**config.mk**
```make
export PLATFORM = asap7
export DESIGN_NAME = ahb_param_arbiter
export DESIGN_NICKNAME = d
export VERILOG_FILES = /design/src/rtl/ahb_param_arbiter.sv
export SDC_FILE = /design/constraint.sdc
export NUM_CORES = 1
export LEC_CHECK = 0
export ABC_AREA = 1
export BUFFER_PORTS_ARGS = -buffer_cell BUFx2_ASAP7_75t_R
export CAP_MARGIN = 10
export CORE_MARGIN = 1
export CORE_UTILIZATION = 40
export CORNER = TC
export CTS_BUF_LIST = BUFx2_ASAP7_75t_R
export DETAILED_ROUTE_END_ITERATION = 16
export MAX_ROUTING_LAYER = M5
export PLACE_DENSITY = 0.67
export SYNTH_ARGS = -nofsm -noshare
export SYNTH_HDL_FRONTEND = slang
export SYNTH_SLANG_ARGS = --single-unit
```
**constraint.sdc**
```tcl
# times in ps, capacitances in fF
create_clock -name HCLK -period 315 [get_ports HCLK]
set_clock_uncertainty 20 [all_clocks]
set_input_delay 63 -clock HCLK [delete_from_list [all_inputs] [get_ports HCLK]]
set_output_delay 63 -clock HCLK [all_outputs]
set_load 1 [all_outputs]
```
**src/rtl/ahb_param_arbiter.sv**
```systemverilog
// AHB (AMBA 2) bus arbiter: fixed-priority or round-robin grant, burst/lock hold,
// split masking, and address/data-phase owner tracking.
module ahb_param_arbiter #(
    parameter int NO_OF_MASTERS  = 4,
    parameter int ARB_MODE       = 0,
    parameter int DEFAULT_MASTER = 0,
    parameter int MW             = $clog2(NO_OF_MASTERS)
) (
    input  logic                     HCLK,
    input  logic                     HRESETn,
    input  logic [NO_OF_MASTERS-1:0] HBUSREQ,
    input  logic [NO_OF_MASTERS-1:0] HLOCK,
    input  logic [1:0]               HTRANS,
    input  logic [2:0]               HBURST,
    input  logic                     HREADY,
    input  logic [1:0]               HRESP,
    input  logic [NO_OF_MASTERS-1:0] HSPLIT,
    output logic [NO_OF_MASTERS-1:0] HGRANT,
    output logic [MW-1:0]            HMASTER,
    output logic                     HMASTLOCK,
    output logic [NO_OF_MASTERS-1:0] split_mask
);

    localparam logic [1:0] TR_NONSEQ = 2'd2;
    localparam logic [1:0] TR_SEQ    = 2'd3;
    localparam logic [1:0] RESP_OKAY  = 2'd0;
    localparam logic [1:0] RESP_SPLIT = 2'd3;
    localparam logic [MW-1:0] DEF_IDX = MW'(DEFAULT_MASTER);
    localparam logic [NO_OF_MASTERS-1:0] DEF_GNT =
        {{(NO_OF_MASTERS-1){1'b0}}, 1'b1} << DEFAULT_MASTER;

    logic [NO_OF_MASTERS-1:0] hgrant_q, hgrant_d;
    logic [MW-1:0]            grant_idx_q, grant_idx_d;
    logic [MW-1:0]            hmaster_q, hmaster_d;
    logic                     hmastlock_q, hmastlock_d;
    logic [MW-1:0]            owner_q, owner_d;
    logic [NO_OF_MASTERS-1:0] split_mask_q, split_mask_d;
    logic [4:0]               beat_cnt_q, beat_cnt_d;

    logic [NO_OF_MASTERS-1:0] eligible;
    logic [MW-1:0]            arb_idx;
    logic [MW-1:0]            cand;
    logic                     arb_found;
    logic                     split_now;
    logic                     lock_hold;
    logic                     burst_hold;
    int                       j;

    // Beat down-counter: loaded with the fixed burst length on NONSEQ.
    always_comb begin
        beat_cnt_d = beat_cnt_q;
        if (HREADY) begin
            if (HTRANS == TR_NONSEQ) begin
                case (HBURST)
                    3'd2, 3'd3: beat_cnt_d = 5'd4;
                    3'd4, 3'd5: beat_cnt_d = 5'd8;
                    3'd6, 3'd7: beat_cnt_d = 5'd16;
                    default:    beat_cnt_d = 5'd0;
                endcase
            end else if (HTRANS == TR_SEQ && beat_cnt_q != 5'd0) begin
                beat_cnt_d = beat_cnt_q - 5'd1;
            end
        end else if (HRESP != RESP_OKAY) begin
            beat_cnt_d = 5'd0;
        end
    end

    always_comb begin
        split_now    = HREADY && (HRESP == RESP_SPLIT);
        split_mask_d = split_mask_q & ~HSPLIT;
        if (split_now) split_mask_d[owner_q] = 1'b1;
    end

    // The round-robin pointer is the current grant index: it moves exactly when the grant does.
    always_comb begin
        eligible  = HBUSREQ & ~split_mask_q;
        arb_idx   = DEF_IDX;
        arb_found = 1'b0;
        cand      = '0;
        j         = 0;
        if (ARB_MODE == 0) begin
            for (int i = 0; i < NO_OF_MASTERS; i++) begin
                cand = MW'(i);
                if (!arb_found && eligible[cand]) begin
                    arb_idx   = cand;
                    arb_found = 1'b1;
                end
            end
        end else begin
            for (int k = 1; k <= NO_OF_MASTERS; k++) begin
                j    = (int'(grant_idx_q) + k) % NO_OF_MASTERS;
                cand = MW'(j);
                if (!arb_found && eligible[cand]) begin
                    arb_idx   = cand;
                    arb_found = 1'b1;
                end
            end
        end
    end

    // A split owner loses its lock hold so the bus can move on.
    always_comb begin
        lock_hold  = HLOCK[grant_idx_q] && !split_mask_q[grant_idx_q] &&
                     !(split_now && owner_q == grant_idx_q);
        burst_hold = beat_cnt_d > 5'd1;

        grant_idx_d = grant_idx_q;
        if (HREADY && !lock_hold && !burst_hold) grant_idx_d = arb_idx;

        hgrant_d              = '0;
        hgrant_d[grant_idx_d] = 1'b1;

        hmaster_d   = HREADY ? grant_idx_q : hmaster_q;
        hmastlock_d = HREADY ? HLOCK[grant_idx_q] : hmastlock_q;
        owner_d     = HREADY ? hmaster_q : owner_q;
    end

    always_ff @(posedge HCLK or negedge HRESETn) begin
        if (!HRESETn) begin
            hgrant_q     <= DEF_GNT;
            grant_idx_q  <= DEF_IDX;
            hmaster_q    <= DEF_IDX;
            hmastlock_q  <= 1'b0;
            owner_q      <= DEF_IDX;
            split_mask_q <= '0;
            beat_cnt_q   <= 5'd0;
        end else begin
            hgrant_q     <= hgrant_d;
            grant_idx_q  <= grant_idx_d;
            hmaster_q    <= hmaster_d;
            hmastlock_q  <= hmastlock_d;
            owner_q      <= owner_d;
            split_mask_q <= split_mask_d;
            beat_cnt_q   <= beat_cnt_d;
        end
    end

    assign HGRANT     = hgrant_q;
    assign HMASTER    = hmaster_q;
    assign HMASTLOCK  = hmastlock_q;
    assign split_mask = split_mask_q;

endmodule
```
# After elaboration in Yosys (flattened, before gate mapping)
# Cells that the tools add are included.
dict set report totals {
  output_inout_bits 11
  regBits 20
  input_bits 22
}
dict set report op_classes {
  reduce_logical 24
  n_bitwise 5
  n_eq_ne 10
  magnitude_cmp 6
  add_sub_neg 1
  mux 21
}
# cell count
set op_table {}
lappend op_table {{$mux 5} 4}
lappend op_table {{$pmux 5 s3} 1}
lappend op_table {{$eq 3x3->1 const B} 4}
lappend op_table {{$logic_and 1x1->1} 12}
lappend op_table {{$lt 2x3->1 const B} 3}
lappend op_table {{$and 4x4->4} 2}
lappend op_table {{$mux 1} 8}
lappend op_table {{$not 4->4} 2}
lappend op_table {{$logic_not 1->1} 7}
lappend op_table {{$eq 2x2->1 const B} 3}
lappend op_table {{$eq 3x2->1 const B} 2}
lappend op_table {{$mux 2} 3}
lappend op_table {{$reduce_or 2->1} 3}
lappend op_table {{$gt 5x1->1 const B} 1}
lappend op_table {{$reduce_bool 5->1} 1}
lappend op_table {{$sub 5x1->5 const B} 1}
lappend op_table {{$bmux 1 s2} 2}
lappend op_table {{$demux 1 s2} 2}
lappend op_table {{$ge 2x1->1 const B} 2}
lappend op_table {{$mux 4} 1}
lappend op_table {{$or 4x4->4} 1}
lappend op_table {{$eq 2x2->1} 1}
lappend op_table {{$reduce_bool 2->1} 1}

# Longest topological paths before layout
# Gate-level depths: netlist (run 1).
dict set report depth {
  depth_word 17
  ltp_mapped 12
}

# Worst setup path after synthesis (run 1)
# No wires, ideal clock.
dict set report synth_timing {
  path_type {reg2reg}
  start {register beat_cnt_q[0]}
  end {register hgrant_q[0], in the netlist HGRANT[0]}
  synth_period_minus_slack_ps 312.2
  path_stages_with_launch 12
  path_slack_ps 2.8
  t_arrival_ps 269.3
  path_cell_list {DFFASRHQNx1 NAND2x2 NOR2x2 AOI21x1 NAND2x1 NAND2x1 AOI21x1 INVx2 NOR2x2 NAND2x2 OAI21x1 NOR2x1}
}
dict set report synth_between {
  elab_chain_cells 13
  elab_cells_between_ends 16
  cone_classes {1 x add/sub; 3 x order compare; 7 x mux; 5 x reduce/logical}
}
# item line_no
set synth_lines {}
lappend synth_lines {{start: declaration} 38} ;# logic [4:0] beat_cnt_q, beat_cnt_d;
lappend synth_lines {{start signal: assignment} 134} ;# beat_cnt_q <= beat_cnt_d;
lappend synth_lines {{parallel branches: the longest is 2 deep, another holds $sub 5x1->5} -}
lappend synth_lines {{$mux 5 *} 60} ;# end else if (HTRANS == TR_SEQ && beat_cnt_q != 5'd0) begin
lappend synth_lines {{$mux 5 *} 53} ;# if (HTRANS == TR_NONSEQ) begin
lappend synth_lines {{$mux 5 *} 52} ;# if (HREADY) begin
lappend synth_lines {{named net beat_cnt_d[1]} 38}
lappend synth_lines {{$gt 5x1->1 *} 105} ;# burst_hold = beat_cnt_d > 5'd1;
lappend synth_lines {{$logic_not 1->1 *} 108} ;# if (HREADY && !lock_hold && !burst_hold) grant_idx_d = arb_idx;
lappend synth_lines {{$logic_and 1x1->1 *} 108}
lappend synth_lines {{$mux 2 *} 108}
lappend synth_lines {{named net grant_idx_d[1]} 33} ;# logic [MW-1:0] grant_idx_q, grant_idx_d;
lappend synth_lines {{$lt 2x3->1 (implied by the code) / $ge 2x1->1 (equally long branches)} 111} ;# hgrant_d[grant_idx_d] = 1'b1;
lappend synth_lines {{$logic_and 1x1->1 (implied by the code)} 111}
lappend synth_lines {{$mux 1 (implied by the code)} 111}
lappend synth_lines {{$demux 1 s2 *} 111}
lappend synth_lines {{named net hgrant_d[0]} 32} ;# logic [NO_OF_MASTERS-1:0] hgrant_q, hgrant_d;
lappend synth_lines {{end signal: assignment} 128} ;# hgrant_q <= hgrant_d;
lappend synth_lines {{end: declaration} 32}
# Mark *: on every way through the listed nets, which the timed path passes.
# A chain may end at the register's enable or synchronous reset.

# Worst setup path in the final report (run 1)
dict set report layout_timing {
  start {register beat_cnt_q[0]}
  end {register hgrant_q[0], in the netlist HGRANT[0]}
}
dict set report layout_between {
  elab_chain_cells 13
  elab_cells_between_ends 16
  cone_classes {1 x add/sub; 3 x order compare; 7 x mux; 5 x reduce/logical}
}
# item line_no
set layout_lines {}
lappend layout_lines {{parallel branches: the longest is 4 deep, another holds $sub 5x1->5} -}
lappend layout_lines {{$mux 5 *} 52}
lappend layout_lines {{$gt 5x1->1 *} 105}
lappend layout_lines {{$logic_not 1->1 *} 108}
lappend layout_lines {{$logic_and 1x1->1 *} 108}
lappend layout_lines {{$mux 2 *} 108}
lappend layout_lines {{named net grant_idx_d[0]} 33}
lappend layout_lines {{$lt 2x3->1 (implied by the code) / $ge 2x1->1 (equally long branches)} 111}
lappend layout_lines {{$logic_and 1x1->1 (implied by the code)} 111}
lappend layout_lines {{$mux 1 (implied by the code)} 111}
lappend layout_lines {{$demux 1 s2 *} 111}
lappend layout_lines {{named net hgrant_d[0]} 32}
# Marks and branches as above.

==> results.txt, run 1 <==
outcome -> completed
die area -> 85.6 um2
Antenna Cells -> 0
top cells by area, synth -> DFFASRHQNx1, OAI21x1, NOR2x1
fillcell total -> 313
syn_area_per_cell -> 0.129 um2
Setup CP Type -> flop to flop
Post-Syn Instances -> 163
Fmax achieved -> 3260 MHz
CP cell instances -> BUFx3 > XNOR2x2 > NAND2x1 > NAND2x1 > AOI21x1 > OAI21x1 > OAI21x1 > OAI21x1 > NOR2x1
worst endpoint required time -> 328 ps
Clock Sinks -> 20
Int Pwr -> 0.191 mW
GPL Wtd Cong -> 0.539
Post-DP HPWL -> 312 um
core region area -> 50.4 um2
Hold Crit Class -> primary input to flop
Worst path depth -> 9
Reg2Reg Launch Point -> beat_cnt_q[0]$_DFF_PN0_
Clock Latency Late Sink -> 47 ps
Sequential cell area -> 7.58 um2
MaxCap Viol Count -> 0
DRC -> 0
CTS buffer count -> 3
standby leakage power -> 19.8 nW
Worst Setup End Kind -> flop
Slew Limit Fails -> 0
Layout area overhead -> 34.3%
sequential share of the synthesized area -> 0.360
Power Density -> 11900 nW/um2
Root Buffer -> BUFx2
Multi-input gate area -> 11.3 um2
Async SR Flop Fraction -> 1.00
crit-path leading delay family -> compound AO/OA/AOI/OAI gates
flip-flop and latch count after synthesis -> 20
TritonCTS clock tree -> done
Port Buffers -> 31
gr usage total -> 0.0721
mean routed wirelength per cell -> 1.23 um
Max IR drop VDD -> 3.11 mV
first-pass GRT wire length -> 634 um
Fin Hold WS -> 11.7 ps
clock power share -> 0.101
Min Clock Period, post-route -> 307 ps
post-placement setup slack -> -2.27 ps
Cell Rows -> 26
FF-to-FF path depth -> 9
DRT antenna net count -> 0
clk buf depth -> 2
placed insts -> 284
Slew @ Worst Pin -> 88.4 ps
DRT Pass-1 Iters -> 3
setup TNS after final layout -> 0 ps
Hold Crit Start -> HSPLIT[1]
crit path buf inv count -> 1
Reg2Reg Setup Slack -> 8 ps
vias post-DR -> 1609
startpoint types -> flop
die height -> 9.25 um
largest net degree at the start of global routing -> 21
RSZ-0062 raised after global routing -> true
sequential share of power -> 0.295
wire length on M2 -> 140 um
wirelength, routed -> 362 um
Hold Path End -> split_mask[1]$_DFF_PN0_
Non-Filler Cell Area, Final -> 28.3 um2
most used cell, CP -> OAI21x1
final setup fails -> 0
Yosys top cell area share -> 0.360
NetSw -> 0.145 mW
fraction of layout cells with a size suffix above 1 -> 0.376
GRT Residual Overflow -> 0
slowest stage cell, crit path -> DFFASRHQNx1
wire length on M3 -> 173 um
mapped cell area -> 21.1 um2
most frequent cell after synthesis -> INVx1
ys flop type -> DFFASRHQNx1
final worst-path cycle share -> 0.974
vias per cell -> 5.47
Crit path largest cell delay -> 76 ps
H-Tree Depth -> 1
slew margin rel. -> 0.724
Setup WS post-layout -> 8.25 ps
RR Endpoint -> HGRANT[0]$_DFF_PN1_
Power, Total -> 0.336 mW
Ys Warns -> 1
Crit path arrival time -> 320 ps
WHS Path Cells -> 3
Critical Path Fanout Max -> 4
Top Metal Used -> M5
fin nets -> 265
M4 routed WL -> 31 um
final hold vios -> 0
Reg clk slew, reported paths -> 35 ps
cell taking the most area after synthesis -> DFFASRHQNx1
Starting Density -> 0.418
Final Util -> 0.561
vias in the first global route -> 1532
synth unique cells -> 28
io pins -> 33
Post-synth top cells -> INVx1, NOR2x1, DFFASRHQNx1
final cell count without fillers -> 294
combinational share of power -> 0.604
First DRT Iteration DRCs -> 22
die extent in x -> 9.25 um
Placed Area -> 27.4 um2
Net Sw Frac -> 0.431
[worst register-to-register path, delay by kind of cell, from the launching register on]
kind                   cells  stage delay, ps
AO/OA/AOI/OAI              4              93
XOR/XNOR                   1              36
buffers and inverters      1              29
flip-flops                 1              76
AND/OR/NAND/NOR            3              39
[power by group through the flow]
stage	Clock [mW]	Sequential, mW	Combinational [mW]
CTS	0.0345	0.0992	0.192
detailed placement	0	0.101	0.192
global placement	0	0.101	0.192
finish	0.0339	0.0990	0.203
global route	0.0355	0.100	0.214
floorplan	0	0.103	0.142
[flip-flops by register name, indices dropped and copies added (netlist names)]
| signal | count |
|---|---|
| owner_q | 2 |
| HMASTER | 2 |
| beat_cnt_q | 5 |
| grant_idx_q | 2 |
| HMASTLOCK | 1 |
| split_mask | 4 |
| HGRANT | 4 |
[final cells by class]
cell class	count	share of cell area
flip-flops and latches	20	0.268
repair buffers	59	0.174
clock inverters	1	0.00206
multi-input cells	101	0.399
inverters	38	0.0645
tie cells	20	0.0309
well taps	52	0.0536
clock buffers	3	0.00774
[placed cells by master (no fill, tap or decap), drive strengths merged]
cell type / synthesis / final
DFFASRHQN: 20 / 20
AO32: 4 / 4
BUF: 3 / 62
OAI21: 17 / 17
NOR2: 25 / 25
TIEHI: 1 / 20
XNOR2: 3 / 3
INV: 38 / 39
NAND2: 15 / 15
NAND3: 2 / 2
AND3: 1 / 1
OAI22: 2 / 2
OA21: 3 / 3
OR3: 1 / 1
AO21: 7 / 7
AOI21: 13 / 13
NOR3: 2 / 2
AOI211: 1 / 1
AND4: 1 / 1
AND2: 3 / 3
XOR2: 1 / 1
[logic make-up (layout without fill, tap and decap cells)]
family | count (synthesis) | count (layout) | share of synthesized area
flops | 20 | 20 | 0.360
buf+inv | 41 | 101 | 0.102
compound gates | 47 | 47 | 0.254
simple gates | 50 | 50 | 0.251
other cells | 1 | 20 | 0.00208
xor+xnor | 4 | 4 | 0.0305
[metal layers]
metal  global-route usage  up-vias
M7                      -        -
M6                      -        0
M5                 0.0173        0
M4                 0.0175       19
M3                  0.112       89
M2                  0.123      852
M1                      -      649
[worst max path at each step]
stage	from	to	slack, ps
6_report	beat_cnt_q[0]$_DFF_PN0_	HGRANT[0]$_DFF_PN1_	8
4_1_cts	beat_cnt_q[1]$_DFF_PN0_	HGRANT[0]$_DFF_PN1_	2
2_1_floorplan	beat_cnt_q[0]$_DFF_PN0_	HGRANT[0]$_DFF_PN1_	3
3_3_place_gp	HTRANS[0]	HGRANT[0]$_DFF_PN1_	-0.6
5_1_grt	beat_cnt_q[1]$_DFF_PN0_	HGRANT[2]$_DFF_PN0_	-5
3_5_place_dp	HTRANS[0]	HGRANT[2]$_DFF_PN0_	-2
[timing repair]
item	CTS	global route
endpoints found under the setup margin	0	6
hold buffers	0	1
endpoints found under the hold margin	0	2
setup buffers	0	5
resized for setup	0	1
Note: power is estimated with default switching activity, not from simulation.
==> run 2, diff against run 1 <==
--- a/config.mk
+++ b/config.mk
@@ -13,7 +13,6 @@
 export CORNER = TC
 export CTS_BUF_LIST = BUFx2_ASAP7_75t_R
 export DETAILED_ROUTE_END_ITERATION = 16
-export MAX_ROUTING_LAYER = M5
 export PLACE_DENSITY = 0.67
 export SYNTH_ARGS = -nofsm -noshare
 export SYNTH_HDL_FRONTEND = slang
==> run 2 against run 1 <==
Against the previous run:
- highest routed layer unchanged
- non-clock buffer count is 2 lower
- clock-buffer cell count stayed put
- power is 2.9% lower
- final area is 0.83% lower
- register-to-register slack hardly changed
- largest cell class unchanged
- first-iteration DRC count is 4.5% lower
- combinational power is 5% lower
==> results.txt, run 2 (synthesis gave the netlist of run 1 again) <==
final worst-path cycle share -> 0.973 (was 0.974)
Layout area overhead -> 33.2% (was 34.3%)
MaxCap Viol Count -> 0 (unchanged)
Max IR drop VDD -> 3.17 mV (was 3.11 mV)
vias per cell -> 5.31 (was 5.47)
Hold Crit Start -> HSPLIT[1] (unchanged)
Fmax achieved -> 3260 MHz (about the same)
WHS Path Cells -> 3 (unchanged)
setup TNS after final layout -> 0 ps (unchanged)
most common cell after layout, fill and taps aside -> BUFx2 (unchanged)
Root Buffer -> BUFx2 (unchanged)
Starting Density -> 0.418 (unchanged)
GPL Wtd Cong -> 0.506 (was 0.539)
fraction of layout cells with a size suffix above 1 -> 0.371 (was 0.376)
Antenna Cells -> 0 (unchanged)
Power Density -> 11600 nW/um2 (was 11900 nW/um2)
Worst path depth -> 10 (was 9)
Net Sw Frac -> 0.438 (was 0.431)
Clock Sinks -> 20 (unchanged)
vias post-DR -> 1551 (was 1609)
crit path buf inv count -> 1 (unchanged)
die area -> 85.6 um2 (unchanged)
Final Util -> 0.556 (was 0.561)
vias in the first global route -> 1565 (was 1532)
DRC -> 0 (unchanged)
startpoint types -> flop (unchanged)
combinational share of power -> 0.593 (was 0.604)
first-pass GRT wire length -> 652 um (was 634 um)
wirelength, routed -> 360 um (was 362 um)
final setup fails -> 0 (unchanged)
TritonCTS clock tree -> done (unchanged)
Worst Setup End Kind -> flop (unchanged)
max reg flops -> 5 (unchanged)
standby leakage power -> 19.6 nW (was 19.8 nW)
mean routed wirelength per cell -> 1.23 um (about the same)
Crit path arrival time -> 316 ps (was 320 ps)
slowest stage cell, crit path -> DFFASRHQNx1 (unchanged)
fin nets -> 263 (was 265)
H-Tree Depth -> 1 (unchanged)
core region area -> 50.4 um2 (unchanged)
slew margin rel. -> 0.726 (was 0.724)
CP cell instances -> NAND2x2 > NOR2x2 > BUFx3 > AOI211x1 > OAI21x1 > AOI21x1 > NOR2x2 > NAND2x2 > OAI21x1 > NOR2x1 (was BUFx3 > XNOR2x2 > NAND2x1 > NAND2x1 > AOI21x1 > OAI21x1 > OAI21x1 > OAI21x1 > NOR2x1)
Int Pwr -> 0.183 mW (was 0.191 mW)
wire length on M2 -> 144 um (was 140 um)
most frequent cells in the layout -> BUFx2, INVx1, NOR2x1, BUFx3 (was BUFx2, INVx1, BUFx3)
final cell count without fillers -> 292 (was 294)
DRT antenna net count -> 0 (unchanged)
Reg clk slew, reported paths -> 35 ps (about the same)
placed insts -> 284 (unchanged)
wire length on M3 -> 166 um (was 173 um)
gr usage total -> 0.0568 (was 0.0721)
CTS buffer count -> 3 (unchanged)
FF-to-FF path depth -> 10 (was 9)
die extent in x -> 9.25 um (unchanged)
RSZ-0062 raised after global routing -> true (unchanged)
RR Endpoint -> HGRANT[0]$_DFF_PN1_ (unchanged)
First DRT Iteration DRCs -> 21 (was 22)
Hold Path End -> split_mask[1]$_DFF_PN0_ (unchanged)
outcome -> completed (unchanged)
largest net degree at the start of global routing -> 21 (unchanged)
Cell Rows -> 26 (unchanged)
Post-DP HPWL -> 312 um (about the same)
Clock Latency Late Sink -> 47 ps (about the same)
Reg2Reg Setup Slack -> 8 ps (about the same)
io pins -> 33 (unchanged)
GRT Residual Overflow -> 0 (unchanged)
clk buf depth -> 2 (unchanged)
M4 routed WL -> 28 um (was 31 um)
fillcell total -> 302 (was 313)
clock power share -> 0.103 (was 0.101)
final hold vios -> 0 (unchanged)
crit-path leading delay family -> simple AND/OR/NAND/NOR gates (was compound AO/OA/AOI/OAI gates)
largest reg by FF count -> beat_cnt_q (unchanged)
Critical Path Fanout Max -> 4 (unchanged)
DRT Pass-1 Iters -> 2 (was 3)
Crit path largest cell delay -> 75 ps (was 76 ps)
Min Clock Period, post-route -> 307 ps (about the same)
Slew @ Worst Pin -> 87.8 ps (was 88.4 ps)
Setup CP Type -> flop to flop (unchanged)
sequential share of power -> 0.304 (was 0.295)
worst endpoint required time -> 324 ps (was 328 ps)
die height -> 9.25 um (unchanged)
CTS resizes -> 0 (unchanged)
Reg2Reg Launch Point -> beat_cnt_q[2]$_DFF_PN0_ (was beat_cnt_q[0]$_DFF_PN0_)
Port Buffers -> 31 (unchanged)
Hold Crit Class -> primary input to flop (unchanged)
NetSw -> 0.143 mW (was 0.145 mW)
Slew Limit Fails -> 0 (unchanged)
## run 2: what timing repair did
item | 4_1_cts | 5_1_grt
endpoints found under the hold margin | 1 | 0
setup buffers | 0 | 3
hold buffers | 1 | 0
endpoints found under the setup margin | 0 | 6
## run 2: worst max path at each step
stage | start | to | slack (ps)
after floorplan | beat_cnt_q[0]$_DFF_PN0_ | HGRANT[0]$_DFF_PN1_ | 3
after global placement | HTRANS[0] | HGRANT[0]$_DFF_PN1_ | -0.4
after detailed placement | HTRANS[0] | HGRANT[2]$_DFF_PN0_ | -1
after CTS | beat_cnt_q[1]$_DFF_PN0_ | HGRANT[0]$_DFF_PN1_ | 2
after global routing | beat_cnt_q[1]$_DFF_PN0_ | HGRANT[2]$_DFF_PN0_ | -6
final | beat_cnt_q[2]$_DFF_PN0_ | HGRANT[0]$_DFF_PN1_ | 8
## run 2: worst min-delay path, cell delays in order
cell and delay (ps):
BUFx2 13, INVx1 5, AO32x1 17
## run 2: cell type report
class                           count  area, um2  share of cell area
Clock buffer                        3      0.219             0.00780
Clock inverter                      1     0.0583             0.00208
Inverter                           38       1.82              0.0650
Multi-Input combinational cell    101       11.3               0.402
Sequential cell                    20       7.58               0.270
Tap cell                           52       1.52              0.0541
Tie cell                           20      0.875              0.0312
Timing Repair Buffer               57       4.69               0.167
## run 2: power by group through the flow
stage	combinational (mW)	clock [mW]	sequential [mW]
detailed placement	0.192	0	0.101
global placement	0.192	0	0.101
global route	0.205	0.0359	0.100
CTS	0.193	0.0347	0.0991
finish	0.193	0.0336	0.0989
floorplan	0.142	0	0.103
## run 2: metal layers
| metal | part of all wire | up-vias | global-route usage |
|---|---|---|---|
| M1 | - | 645 | - |
| M7 | 0 | - | 0 |
| M3 | 0.46 | 69 | 0.108 |
| M5 | 0.056 | 0 | 0.0197 |
| M6 | 0 | 0 | 0 |
| M4 | 0.078 | 17 | 0.0217 |
| M2 | 0.40 | 820 | 0.129 |
## run 2: metrics by stage
step / worst slack [ps] / hold slack [ps] / area, um2 / power [mW]
6_report: 8.44 / 11.9 / 28.0 / 0.326
5_1_grt: -5.71 / 10.5 / 28.0 / 0.341
4_1_cts: 2.49 / 10.7 / 27.8 / 0.327
3_5_place_dp: -1.37 / 53.2 / 27.4 / 0.293
3_3_place_gp: -0.389 / 52.4 / 27.4 / 0.292
2_1_floorplan: 2.81 / 16.3 / 21.9 / 0.245
